$ cat config.mk
export PLATFORM = asap7
export DESIGN_NAME = video_cfg_ctrl_flat
export DESIGN_NICKNAME = d
export VERILOG_FILES = /design/src/rtl/video_cfg_ctrl_if.sv /design/src/rtl/video_cfg_ctrl.sv /design/src/flat_wrapper.sv
export SDC_FILE = /design/constraint.sdc
export NUM_CORES = 1
export LEC_CHECK = 0
export ABC_CLOCK_PERIOD_IN_PS = 310
export BUFFER_PORTS_ARGS = -buffer_cell BUFx2_ASAP7_75t_R
export CAP_MARGIN = 30
export CORE_ASPECT_RATIO = 1.75
export CORE_MARGIN = 1.5
export CORE_UTILIZATION = 51
export CORNER = BC
export CTS_CLUSTER_DIAMETER = 30
export DETAILED_ROUTE_END_ITERATION = 8
export PLACE_DENSITY = 0.73
export REMOVE_ABC_BUFFERS = 1
export SYNTH_ARGS = -nofsm -noshare
export SYNTH_HDL_FRONTEND = slang
export SYNTH_SLANG_ARGS = --single-unit
$ cat constraint.sdc
# times in ps, capacitances in fF
create_clock -name clk -period 310 [get_ports clk]
set_clock_uncertainty 10 [all_clocks]
set_input_delay 62 -clock clk [delete_from_list [all_inputs] [get_ports clk]]
set_output_delay 62 -clock clk [all_outputs]
set_load 1 [all_outputs]
$ cat src/rtl/video_cfg_ctrl_if.sv
// AXI-Lite slave bus bundle for the video configuration controller.
// The slave modport is the register block side; the master modport is the host side.
interface video_cfg_ctrl_if #(
   parameter int ADDR_W = 8
);
   logic [ADDR_W-1:0] s_awaddr;
   logic              s_awvalid;
   logic              s_awready;
   logic [31:0]       s_wdata;
   logic [3:0]        s_wstrb;
   logic              s_wvalid;
   logic              s_wready;
   logic [1:0]        s_bresp;
   logic              s_bvalid;
   logic              s_bready;
   logic [ADDR_W-1:0] s_araddr;
   logic              s_arvalid;
   logic              s_arready;
   logic [31:0]       s_rdata;
   logic [1:0]        s_rresp;
   logic              s_rvalid;
   logic              s_rready;

   modport slave (
      input  s_awaddr, s_awvalid, s_wdata, s_wstrb, s_wvalid, s_bready,
      input  s_araddr, s_arvalid, s_rready,
      output s_awready, s_wready, s_bresp, s_bvalid,
      output s_arready, s_rdata, s_rresp, s_rvalid
   );

   modport master (
      output s_awaddr, s_awvalid, s_wdata, s_wstrb, s_wvalid, s_bready,
      output s_araddr, s_arvalid, s_rready,
      input  s_awready, s_wready, s_bresp, s_bvalid,
      input  s_arready, s_rdata, s_rresp, s_rvalid
   );
endinterface

$ cat src/rtl/video_cfg_ctrl.sv
// AXI-Lite register block for display timing and background colour: host writes land in
// shadow registers and are committed to the cfg_* outputs only on a frame_start pulse.
module video_cfg_ctrl #(
   parameter int ADDR_W = 8
) (
   input  logic                  clk,
   input  logic                  rst_n,
   video_cfg_ctrl_if.slave       s_axi,
   input  logic                  frame_start,
   output logic                  cfg_enable,
   output logic [11:0]           cfg_h_total,
   output logic [11:0]           cfg_h_active,
   output logic [11:0]           cfg_hs_start,
   output logic [11:0]           cfg_hs_end,
   output logic [11:0]           cfg_v_total,
   output logic [11:0]           cfg_v_active,
   output logic [11:0]           cfg_vs_start,
   output logic [11:0]           cfg_vs_end,
   output logic [23:0]           cfg_bg_color,
   output logic                  irq
);
   localparam logic [3:0] A_CTRL   = 4'd0;
   localparam logic [3:0] A_STATUS = 4'd1;
   localparam logic [3:0] A_HTIM   = 4'd2;
   localparam logic [3:0] A_HSYNC  = 4'd3;
   localparam logic [3:0] A_VTIM   = 4'd4;
   localparam logic [3:0] A_VSYNC  = 4'd5;
   localparam logic [3:0] A_BG     = 4'd6;
   localparam logic [3:0] A_COMMIT = 4'd7;
   localparam logic [3:0] A_FCNT   = 4'd8;

   localparam logic [1:0] RESP_OKAY   = 2'b00;
   localparam logic [1:0] RESP_SLVERR = 2'b10;

   typedef enum logic {W_IDLE, W_RESP} wstate_t;
   typedef enum logic {R_IDLE, R_DATA} rstate_t;

   function automatic logic [31:0] f_merge(input logic [31:0] old_w, input logic [31:0] new_w,
                                           input logic [3:0] strb);
      logic [31:0] res;
      for (int b = 0; b < 4; b++)
         res[b*8 +: 8] = strb[b] ? new_w[b*8 +: 8] : old_w[b*8 +: 8];
      return res;
   endfunction

   wstate_t     r_wstate, w_wnext;
   rstate_t     r_rstate, w_rnext;
   logic        r_init;
   logic        r_aw_got, r_w_got;
   logic [3:0]  r_awidx;
   logic [31:0] r_wdata;
   logic [3:0]  r_wstrb;
   logic [1:0]  r_bresp;
   logic [31:0] r_rdata;
   logic [1:0]  r_rresp;

   logic        r_sh_en, r_irq_en;
   logic [11:0] r_sh_h_total, r_sh_h_active, r_sh_hs_start, r_sh_hs_end;
   logic [11:0] r_sh_v_total, r_sh_v_active, r_sh_vs_start, r_sh_vs_end;
   logic [23:0] r_sh_bg;
   logic        r_cfg_en;
   logic [11:0] r_cfg_h_total, r_cfg_h_active, r_cfg_hs_start, r_cfg_hs_end;
   logic [11:0] r_cfg_v_total, r_cfg_v_active, r_cfg_vs_start, r_cfg_vs_end;
   logic [23:0] r_cfg_bg;
   logic        r_commit_pending, r_frame_flag;
   logic [15:0] r_frame_cnt;

   logic        w_aw_hs, w_w_hs, w_ar_hs, w_wr_fire, w_wr_ok, w_ar_ok;
   logic [3:0]  w_wr_idx, w_ar_idx, w_wr_strb;
   logic [31:0] w_wr_data, w_wr_word;
   logic [31:0] w_regs [0:15];
   logic        w_unused;

   assign w_unused = ^{s_axi.s_awaddr[ADDR_W-1:6], s_axi.s_awaddr[1:0],
                       s_axi.s_araddr[ADDR_W-1:6], s_axi.s_araddr[1:0]};

   assign w_aw_hs   = s_axi.s_awvalid & s_axi.s_awready;
   assign w_w_hs    = s_axi.s_wvalid & s_axi.s_wready;
   assign w_ar_hs   = s_axi.s_arvalid & s_axi.s_arready;
   assign w_wr_fire = (r_wstate == W_IDLE) && (r_aw_got || w_aw_hs) && (r_w_got || w_w_hs);
   assign w_wr_idx  = r_aw_got ? r_awidx : s_axi.s_awaddr[5:2];
   assign w_wr_data = r_w_got ? r_wdata : s_axi.s_wdata;
   assign w_wr_strb = r_w_got ? r_wstrb : s_axi.s_wstrb;
   assign w_wr_ok   = (w_wr_idx <= A_FCNT);
   assign w_ar_idx  = s_axi.s_araddr[5:2];
   assign w_ar_ok   = (w_ar_idx <= A_FCNT);

   // Software-visible view of every register; COMMIT and undecoded slots read as zero.
   always_comb begin
      for (int i = 0; i < 16; i++) w_regs[i] = '0;
      w_regs[A_CTRL]   = {30'd0, r_irq_en, r_sh_en};
      w_regs[A_STATUS] = {30'd0, r_frame_flag, r_commit_pending};
      w_regs[A_HTIM]   = {4'd0, r_sh_h_total, 4'd0, r_sh_h_active};
      w_regs[A_HSYNC]  = {4'd0, r_sh_hs_end, 4'd0, r_sh_hs_start};
      w_regs[A_VTIM]   = {4'd0, r_sh_v_total, 4'd0, r_sh_v_active};
      w_regs[A_VSYNC]  = {4'd0, r_sh_vs_end, 4'd0, r_sh_vs_start};
      w_regs[A_BG]     = {8'd0, r_sh_bg};
      w_regs[A_FCNT]   = {16'd0, r_frame_cnt};
   end

   assign w_wr_word = f_merge(w_regs[w_wr_idx], w_wr_data, w_wr_strb);

   always_ff @(posedge clk or negedge rst_n) begin
      if (!rst_n) begin
         r_init   <= 1'b0;
         r_wstate <= W_IDLE;
         r_rstate <= R_IDLE;
      end else begin
         r_init   <= 1'b1;
         r_wstate <= w_wnext;
         r_rstate <= w_rnext;
      end
   end

   always_comb begin
      w_wnext = r_wstate;
      case (r_wstate)
         W_IDLE:  if (w_wr_fire) w_wnext = W_RESP;
         W_RESP:  if (s_axi.s_bready) w_wnext = W_IDLE;
         default: w_wnext = W_IDLE;
      endcase
      w_rnext = r_rstate;
      case (r_rstate)
         R_IDLE:  if (w_ar_hs) w_rnext = R_DATA;
         R_DATA:  if (s_axi.s_rready) w_rnext = R_IDLE;
         default: w_rnext = R_IDLE;
      endcase
   end

   always_comb begin
      s_axi.s_awready = 1'b0;
      s_axi.s_wready  = 1'b0;
      s_axi.s_bvalid  = 1'b0;
      s_axi.s_arready = 1'b0;
      s_axi.s_rvalid  = 1'b0;
      if (r_wstate == W_IDLE) begin
         s_axi.s_awready = r_init & ~r_aw_got;
         s_axi.s_wready  = r_init & ~r_w_got;
      end else begin
         s_axi.s_bvalid  = 1'b1;
      end
      if (r_rstate == R_IDLE) s_axi.s_arready = r_init;
      else                    s_axi.s_rvalid  = 1'b1;
   end

   assign s_axi.s_bresp = r_bresp;
   assign s_axi.s_rdata = r_rdata;
   assign s_axi.s_rresp = r_rresp;

   // AW and W may arrive in either order; whichever lands first is parked here.
   always_ff @(posedge clk or negedge rst_n) begin
      if (!rst_n) begin
         r_aw_got <= 1'b0;
         r_w_got  <= 1'b0;
         r_bresp  <= RESP_OKAY;
         r_rdata  <= '0;
         r_rresp  <= RESP_OKAY;
      end else begin
         if (w_wr_fire) begin
            r_aw_got <= 1'b0;
            r_w_got  <= 1'b0;
            r_bresp  <= w_wr_ok ? RESP_OKAY : RESP_SLVERR;
         end else begin
            if (w_aw_hs) r_aw_got <= 1'b1;
            if (w_w_hs)  r_w_got  <= 1'b1;
         end
         if (w_ar_hs) begin
            r_rdata <= w_ar_ok ? w_regs[w_ar_idx] : 32'd0;
            r_rresp <= w_ar_ok ? RESP_OKAY : RESP_SLVERR;
         end
      end
   end

   always_ff @(posedge clk) begin
      if (w_aw_hs) r_awidx <= s_axi.s_awaddr[5:2];
      if (w_w_hs) begin
         r_wdata <= s_axi.s_wdata;
         r_wstrb <= s_axi.s_wstrb;
      end
   end

   always_ff @(posedge clk or negedge rst_n) begin
      if (!rst_n) begin
         r_sh_en <= 1'b0;           r_irq_en <= 1'b0;
         r_sh_h_total  <= 12'd1344; r_sh_h_active <= 12'd1024;
         r_sh_hs_start <= 12'd1048; r_sh_hs_end   <= 12'd1184;
         r_sh_v_total  <= 12'd806;  r_sh_v_active <= 12'd768;
         r_sh_vs_start <= 12'd771;  r_sh_vs_end   <= 12'd777;
         r_sh_bg <= 24'd0;
         r_cfg_en <= 1'b0;
         r_cfg_h_total  <= 12'd1344; r_cfg_h_active <= 12'd1024;
         r_cfg_hs_start <= 12'd1048; r_cfg_hs_end   <= 12'd1184;
         r_cfg_v_total  <= 12'd806;  r_cfg_v_active <= 12'd768;
         r_cfg_vs_start <= 12'd771;  r_cfg_vs_end   <= 12'd777;
         r_cfg_bg <= 24'd0;
         r_commit_pending <= 1'b0;
         r_frame_flag     <= 1'b0;
         r_frame_cnt      <= 16'd0;
      end else begin
         if (w_wr_fire) begin
            case (w_wr_idx)
               A_CTRL:   begin r_sh_en <= w_wr_word[0]; r_irq_en <= w_wr_word[1]; end
               A_STATUS: if (w_wr_data[1] && w_wr_strb[0]) r_frame_flag <= 1'b0;
               A_HTIM:   begin r_sh_h_active <= w_wr_word[11:0]; r_sh_h_total <= w_wr_word[27:16]; end
               A_HSYNC:  begin r_sh_hs_start <= w_wr_word[11:0]; r_sh_hs_end  <= w_wr_word[27:16]; end
               A_VTIM:   begin r_sh_v_active <= w_wr_word[11:0]; r_sh_v_total <= w_wr_word[27:16]; end
               A_VSYNC:  begin r_sh_vs_start <= w_wr_word[11:0]; r_sh_vs_end  <= w_wr_word[27:16]; end
               A_BG:     r_sh_bg <= w_wr_word[23:0];
               default:  ;
            endcase
         end
         // Commit samples the shadows and pending flag as they stood before this edge's write.
         if (frame_start) begin
            r_frame_flag <= 1'b1;
            r_frame_cnt  <= r_frame_cnt + 16'd1;
            if (r_commit_pending) begin
               r_commit_pending <= 1'b0;
               r_cfg_en <= r_sh_en;
               r_cfg_h_total  <= r_sh_h_total;  r_cfg_h_active <= r_sh_h_active;
               r_cfg_hs_start <= r_sh_hs_start; r_cfg_hs_end   <= r_sh_hs_end;
               r_cfg_v_total  <= r_sh_v_total;  r_cfg_v_active <= r_sh_v_active;
               r_cfg_vs_start <= r_sh_vs_start; r_cfg_vs_end   <= r_sh_vs_end;
               r_cfg_bg <= r_sh_bg;
            end
         end
         if (w_wr_fire && (w_wr_idx == A_COMMIT)) r_commit_pending <= 1'b1;
      end
   end

   assign cfg_enable   = r_cfg_en;
   assign cfg_h_total  = r_cfg_h_total;
   assign cfg_h_active = r_cfg_h_active;
   assign cfg_hs_start = r_cfg_hs_start;
   assign cfg_hs_end   = r_cfg_hs_end;
   assign cfg_v_total  = r_cfg_v_total;
   assign cfg_v_active = r_cfg_v_active;
   assign cfg_vs_start = r_cfg_vs_start;
   assign cfg_vs_end   = r_cfg_vs_end;
   assign cfg_bg_color = r_cfg_bg;
   assign irq          = r_frame_flag & r_irq_en;
endmodule
$ cat src/flat_wrapper.sv
// flat-port wrapper written by rule: the top's interface ports become plain ports
module video_cfg_ctrl_flat 
#(
   parameter int ADDR_W = 8
)
  (clk, rst_n, frame_start, cfg_enable, cfg_h_total, cfg_h_active, cfg_hs_start, cfg_hs_end, cfg_v_total, cfg_v_active, cfg_vs_start, cfg_vs_end, cfg_bg_color, irq, s_axi_s_awaddr, s_axi_s_awvalid, s_axi_s_wdata, s_axi_s_wstrb, s_axi_s_wvalid, s_axi_s_bready, s_axi_s_araddr, s_axi_s_arvalid, s_axi_s_rready, s_axi_s_awready, s_axi_s_wready, s_axi_s_bresp, s_axi_s_bvalid, s_axi_s_arready, s_axi_s_rdata, s_axi_s_rresp, s_axi_s_rvalid);
  video_cfg_ctrl_if #(.ADDR_W(ADDR_W)) s_axi_i ();
  input  logic clk;
  input  logic rst_n;
  input  logic frame_start;
  output logic cfg_enable;
  output logic [11:0] cfg_h_total;
  output logic [11:0] cfg_h_active;
  output logic [11:0] cfg_hs_start;
  output logic [11:0] cfg_hs_end;
  output logic [11:0] cfg_v_total;
  output logic [11:0] cfg_v_active;
  output logic [11:0] cfg_vs_start;
  output logic [11:0] cfg_vs_end;
  output logic [23:0] cfg_bg_color;
  output logic irq;
  input wire logic [$bits(s_axi_i.s_awaddr)-1:0] s_axi_s_awaddr;
  input wire logic [$bits(s_axi_i.s_awvalid)-1:0] s_axi_s_awvalid;
  input wire logic [$bits(s_axi_i.s_wdata)-1:0] s_axi_s_wdata;
  input wire logic [$bits(s_axi_i.s_wstrb)-1:0] s_axi_s_wstrb;
  input wire logic [$bits(s_axi_i.s_wvalid)-1:0] s_axi_s_wvalid;
  input wire logic [$bits(s_axi_i.s_bready)-1:0] s_axi_s_bready;
  input wire logic [$bits(s_axi_i.s_araddr)-1:0] s_axi_s_araddr;
  input wire logic [$bits(s_axi_i.s_arvalid)-1:0] s_axi_s_arvalid;
  input wire logic [$bits(s_axi_i.s_rready)-1:0] s_axi_s_rready;
  output wire logic [$bits(s_axi_i.s_awready)-1:0] s_axi_s_awready;
  output wire logic [$bits(s_axi_i.s_wready)-1:0] s_axi_s_wready;
  output wire logic [$bits(s_axi_i.s_bresp)-1:0] s_axi_s_bresp;
  output wire logic [$bits(s_axi_i.s_bvalid)-1:0] s_axi_s_bvalid;
  output wire logic [$bits(s_axi_i.s_arready)-1:0] s_axi_s_arready;
  output wire logic [$bits(s_axi_i.s_rdata)-1:0] s_axi_s_rdata;
  output wire logic [$bits(s_axi_i.s_rresp)-1:0] s_axi_s_rresp;
  output wire logic [$bits(s_axi_i.s_rvalid)-1:0] s_axi_s_rvalid;
  assign s_axi_i.s_awaddr = s_axi_s_awaddr;
  assign s_axi_i.s_awvalid = s_axi_s_awvalid;
  assign s_axi_i.s_wdata = s_axi_s_wdata;
  assign s_axi_i.s_wstrb = s_axi_s_wstrb;
  assign s_axi_i.s_wvalid = s_axi_s_wvalid;
  assign s_axi_i.s_bready = s_axi_s_bready;
  assign s_axi_i.s_araddr = s_axi_s_araddr;
  assign s_axi_i.s_arvalid = s_axi_s_arvalid;
  assign s_axi_i.s_rready = s_axi_s_rready;
  assign s_axi_s_awready = s_axi_i.s_awready;
  assign s_axi_s_wready = s_axi_i.s_wready;
  assign s_axi_s_bresp = s_axi_i.s_bresp;
  assign s_axi_s_bvalid = s_axi_i.s_bvalid;
  assign s_axi_s_arready = s_axi_i.s_arready;
  assign s_axi_s_rdata = s_axi_i.s_rdata;
  assign s_axi_s_rresp = s_axi_i.s_rresp;
  assign s_axi_s_rvalid = s_axi_i.s_rvalid;
  video_cfg_ctrl #(.ADDR_W(ADDR_W)) u_core (.clk(clk), .rst_n(rst_n), .s_axi(s_axi_i), .frame_start(frame_start), .cfg_enable(cfg_enable), .cfg_h_total(cfg_h_total), .cfg_h_active(cfg_h_active), .cfg_hs_start(cfg_hs_start), .cfg_hs_end(cfg_hs_end), .cfg_v_total(cfg_v_total), .cfg_v_active(cfg_v_active), .cfg_vs_start(cfg_vs_start), .cfg_vs_end(cfg_vs_end), .cfg_bg_color(cfg_bg_color), .irq(irq));
endmodule
==> out/qor.yml, run 1 <==
timing:
  post-route-period-util_pct: 97.5
  worst_slack_ps: 7.67
  worst_hold_slack_ps: 6.23
  final_hold_viol_count: 0
  worstMarginPinSlew_ps: 122
  relSlewSlack_pct: 61.9
  setup_viol: 0
  fmax_mhz: 3310
  slew_violations: 0
  fin_crit_ps: 302
  rsz0062_at_grt: "false"
cts:
  postCtsSetupBuffers: 0
  cts_root_buf: "BUFx8"
  cts_max_path_buffers: 3
  path_clk_slew_ps: 16
  cts.sinks: 332
  clk_latency_ps: 68
  htree_levels: 1
  post_cts_resized: 0
  cts_inserted_buffers: 16
  cts_tree: "done"
synth:
  synth.largest_area_cell: "DFFASRHQNx1"
  syn-instance-count: 1802
  yosys.area_share.adder_pct: 0
  ys.flop_type: "DFFASRHQNx1"
  synth_xor_area_share_pct: 0.737
  yosys_warnings: 1
  yosysUniqueCellTypes: 47
  synth_compound_gate_area_share_pct: 25.3
  synth_top_area_share_pct: 42.9
  syn_avg_cell_area_um2: 0.145
  synth_seq_cells: 332
  netlist_area_um2: 261
  synth-seq-area-share_pct: 47.0
  synthSimpleGateAreaFrac_pct: 19.7
  synth_comb_area_leader: "compound AO/OA/AOI/OAI gates"
  synth.area.top_cells: "DFFASRHQNx1, NAND2x1, OA21x2, OR3x1, AO21x1"
  synthArstFlopShare_pct: 89.2
floorplan:
  fp.dieArea_um2: 662
  rows: 110
  dieWidth_um: 20.1
  die_h_um: 32.9
  io_pins: 223
  core_area_um2: 507
  start_util_pct: 51.6
routing:
  ant_nets: 0
  dr.pass1.iters: 4
  drc: 0
  viasPerCell: 7.79
  finalWirelength_um: 6950
  avgRoutedWirePerCell_um: 2.75
  initialDrtViolationCount: 545
  vias: 19700
grt:
  grt_overflow: 0
  grt_pass1_wl_um: 10200
  grtUsagem4_pct: 2.92
  grt_max_degree: 56
  grt_pass1_vias: 17700
  track_usage_pct: 12.2
  m3_usage_pct: 27.9
  top_usage_layer: "M3"
  m2_usage_pct: 25.1
place:
  hpwl_um: 4970
  pre_cts_ws_ps: 20.1
  portBuffers: 204
  dp_cells: 2460
  globalplace.congestion: 0.602
  place_area_um2: 292
min_path:
  hold_class: "in2reg"
job:
  max_cap_violations: 0
cells_and_area:
  drive_gt1_share_pct: 30.3
  final_cell_mix: "TIEHIx1, DFFASRHQNx1, BUFx2"
  final_common_cell: "TIEHIx1"
  diodes: 0
  nNetsFinal: 2357
  final_cell_area_um2: 301
  finalNonFillerCells: 2527
  area_delta_synth_final_pct: 15.2
power_and_ir_drop:
  p_total_mw: 8.09
  cellPowerDensity_nw_per_um2: 26900
  p_leak_nw: 150
  peakVddDrop_uv: 7910
outcome:
  run_status: "completed"
critical_path:
  crit_fanout: 19
  startpoint_type: "register"
  required_ps: 349
  crit_path_end_kind: "register"
  path_class: "reg2reg"
  arrival_ps: 342
## cells in the mapped netlist, types with 9 or more instances
library cell and instances:
AND2x2 66, AND3x1 26, AND4x1 10, AO211x2 20
AO21x1 139, AO221x1 42, AO32x1 14, AOI21x1 28
BUFx2 99, BUFx3 21, DFFASRHQNx1 296, DFFHQNx1 36
INVx1 198, NAND2x1 168, NOR2x1 70, OA211x2 39
OA21x2 140, OA22x2 11, OAI21x1 92, OAI22x1 21
OR2x2 34, OR3x1 140, OR4x1 9, XOR2x2 10
## state kept, by name (all words and copies together), names as in the netlist, 16 cells and up
| name | count |
|---|---|
| u_core.cfg_bg_color | 24 |
| u_core.r_sh_bg | 24 |
| u_core.s_axi.s_rdata | 28 |
| u_core.r_wdata | 28 |
| u_core.r_frame_cnt | 16 |
## logic make-up after synthesis
kind of cell / count (synthesis)
flip-flops: 332
AND/OR/NAND/NOR: 553
other: 2
buffers and inverters: 330
XOR/XNOR: 12
AO/OA/AOI/OAI: 573
## report_power, final
group	internal (mW)	switching, mW
registers	2.70	0.718
logic	1.79	1.79
clock network	0.530	0.553
## metrics by stage
step | util, % | setup TNS (ps)
after global placement | 57.6 | 0
after floorplan | - | -29431
after CTS | 59.4 | 0
final | 59.4 | 0
after global routing | 59.4 | 0
after detailed placement | 57.6 | 0
## worst max-delay path, stage by stage (launching register included)
cell and delay, ps:
DFFASRHQNx1 52, BUFx6f 24, NAND2x2 41, AO211x2 34, AO21x1 20, NOR2x1 24
BUFx6f 24, OR2x2 26, OAI21x1 5
## final cells by class
cell class	count	area [um^2]
Clock inverter	5	0.423
Timing Repair Buffer	306	24.2
Sequential cell	332	123
Fill cell	2731	206
Clock buffer	23	5.80
Tap cell	220	6.42
Multi-Input combinational cell	1138	119
Tie cell	303	13.3
Inverter	200	8.78
## path summary, 6_finish.rpt
| path | startpoint | to | slack [ps] | cells past startpoint |
|---|---|---|---|---|
| hold / removal | s_axi_s_awaddr[2] | u_core.r_awidx[0] | 6 | 2 |
| min in group asynchronous | rst_n | u_core.cfg_v_active[6] | 11 | 3 |
| setup reg to reg | u_core.r_aw_got | u_core.r_sh_bg[22] | 8 | 8 |
| hold reg to reg | u_core.s_axi.s_rdata[22] | u_core.s_axi.s_rdata[22] | 30 | 1 |
| setup / recovery | u_core.r_aw_got | u_core.r_sh_bg[22] | 8 | 8 |
| max in group asynchronous | rst_n | u_core.cfg_hs_end[7] | 177 | 4 |
## routing by layer
layer | up-vias | wire length [um]
M7 | - | 0
M6 | 0 | 0
M5 | 2 | 281
M4 | 248 | 820
M3 | 1608 | 3690
M2 | 11000 | 2160
M1 | 6843 | -
## repair_timing
action / CTS / global route
hold buffers: 39 / 0
endpoints found under the hold margin: 70 / 0
endpoints found under the setup margin: 0 / 0
Power figures use the tool's default switching activity.
==> run 2, diff against run 1 <==
PLACE_DENSITY = 0.77   (was 0.73)
==> run 2 against run 1 <==
Against the previous run: the run now ends with hold timing, setup timing unresolved; clock-buffer cell count fell by 1; register-to-register slack worse by 9 ps; sequential power hardly changed; via count increased by 0.12%; largest power group unchanged.
==> out/qor.yml, run 2 (same netlist as run 1, synthesis figures left out) <==
floorplan:
  io_pins: 223  # unchanged
  start_util_pct: 51.6  # unchanged
  fp.dieArea_um2: 662  # unchanged
  dieWidth_um: 20.1  # unchanged
  rows: 110  # unchanged
  core_area_um2: 507  # unchanged
  die_h_um: 32.9  # unchanged
place:
  globalplace.congestion: 0.614  # +1.9%
  portBuffers: 204  # unchanged
  hpwl_um: 5010  # +0.84%
  dp_cells: 2466  # +0.24%
  place_area_um2: 293  # +0.34%
timing:
  worst_slack_ps: -1.59  # -9.26 ps
  relSlewSlack_pct: 14.5  # -47 points
  slew_violations: 0  # unchanged
  fmax_mhz: 3210  # -3.0%
  setup_viol: 2  # +2
  final.setup.tns_ps: -1.80  # -1.80 ps
  post-route-period-util_pct: 101  # +3.0 points
  fin_crit_ps: 312  # +9.26 ps
  worst_hold_slack_ps: -2.69  # -8.92 ps
  rsz0062_at_grt: "false"
  worstMarginPinSlew_ps: 274  # +152 ps
  final_hold_viol_count: 2  # +2
power_and_ir_drop:
  peakVddDrop_uv: 7520  # -5.0%
  p_total_mw: 8.10  # +0.16%
  cellPowerDensity_nw_per_um2: 26900  # about the same
  p_leak_nw: 151  # +0.47%
cells_and_area:
  final_cell_mix: "TIEHIx1, DFFASRHQNx1, BUFx2"
  drive_gt1_share_pct: 30.3  # unchanged
  final_common_cell: "TIEHIx1"
  diodes: 0  # unchanged
  final_cell_area_um2: 302  # +0.20%
  multi_input_area_um2: 119  # unchanged
  area_delta_synth_final_pct: 15.4
  seq_area_um2: 123  # unchanged
  nNetsFinal: 2357  # unchanged
  fillCellCount: 2671  # -2.2%
  finalNonFillerCells: 2527  # unchanged
cts:
  clk_latency_ps: 70  # +3 ps
  cts_root_buf: "BUFx8"
  cts_inserted_buffers: 16  # unchanged
  htree_levels: 1  # unchanged
  cts_tree: "done"
  path_clk_slew_ps: 16  # about the same
  cts_max_path_buffers: 3  # unchanged
  postCtsSetupBuffers: 0  # unchanged
  cts.sinks: 332  # unchanged
routing:
  vias: 19700  # +0.12%
  finalWirelength_um: 6930  # -0.24%
  initialDrtViolationCount: 653  # +20%
  dr.pass1.iters: 5  # +1
  ant_nets: 0  # unchanged
  viasPerCell: 7.80  # +0.12%
  drc: 0  # unchanged
  avgRoutedWirePerCell_um: 2.74  # -0.24%
min_path:
  hold_class: "in2async"
critical_path:
  path_class: "reg2reg"
  critPathSlowestCell: "NAND2x2"
  startpoint_type: "register"
  crit_fanout: 27  # +8
  crit-reg2reg-launch: "u_core.r_aw_got"
  path_delay_family: "simple AND/OR/NAND/NOR gates"
  required_ps: 356  # +7 ps
  r2r_cells: 7  # -1
  worstSetupStartpoint: "u_core.r_aw_got"
  crit_buf_inv: 1  # -1
  path_cells: "BUFx6f -> OR2x2 -> NAND2x2 -> AO221x1 -> AND5x1 -> OR3x1 -> OAI21x1"
  arrival_ps: 358  # +16 ps
  r2r_end: "u_core.r_sh_bg[2]"
  crit_path_end_kind: "register"
  critPathCapture: "u_core.r_sh_bg[2]"
  path_depth: 7  # -1
  r2r_setup_slack_ps: -2  # -9 ps
  slowest_delay_ps: 55  # +3 ps
grt:
  grt_pass1_wl_um: 10300  # +0.15%
  grt_overflow: 0  # unchanged
  top_usage_layer: "M3"
  m3_usage_pct: 26.9  # -1.0 points
  grtUsagem4_pct: 3.27  # +0.34 points
  track_usage_pct: 12.2  # about the same
  m2_usage_pct: 25.2  # +0.097 points
  grt_max_degree: 84  # +50%
  grt_pass1_vias: 17900  # +1.2%
outcome:
  run_status: "finished, violations left"
  violations: "hold timing, setup timing"
job:
  max_cap_violations: 0  # unchanged
==> run 2: layout make-up <==
class | count | share of cell area, %
sequential | 332 | 40.7
multi-input combinational | 1138 | 39.6
tie | 303 | 4.39
clock buffer | 22 | 1.92
clock inverter | 6 | 0.160
inverter | 200 | 2.91
tap | 220 | 2.13
timing repair buffer | 306 | 8.22
==> run 2: stage by stage <==
step	worst slack, ps	utilization [%]
floorplan	-140	-
global placement	22.5	57.8
finish	-1.59	59.5
global route	0.282	59.5
detailed placement	21.5	57.8
CTS	11.9	59.5
==> run 2: where the power goes <==
part,total (mW),switching (mW),internal [mW]
sequential,3.42,0.722,2.70
combinational,3.59,1.79,1.80
clock,1.09,0.553,0.534
total,8.10,3.07,5.03
==> run 2: worst min path at each step <==
stage	startpoint	endpoint	depth (start not counted)	slack, ps
2_1_floorplan	rst_n	u_core.cfg_h_active[10]	0	26
3_3_place_gp	u_core.s_axi.s_rdata[22]	u_core.s_axi.s_rdata[22]	1	29
3_5_place_dp	u_core.s_axi.s_rdata[22]	u_core.s_axi.s_rdata[22]	1	29
4_1_cts	s_axi_s_wdata[0]	u_core.r_wdata[0]	2	0.2
5_1_grt	rst_n	u_core.cfg_v_active[5]	2	0.07
6_report	rst_n	u_core.cfg_v_active[5]	2	-3
==> run 2: per-layer routing <==
metal / wire length, um / share of wire (%)
M6: 4 / 0.058
M5: 364 / 5.3
M7: 0 / 0
M4: 945 / 14
M3: 3580 / 52
M2: 2040 / 29
==> run 2: timing repair <==
action	in CTS	in global routing
resized for setup	0	0
setup endpoints to repair	0	1
hold endpoints to repair	44	0
hold buffers	33	0
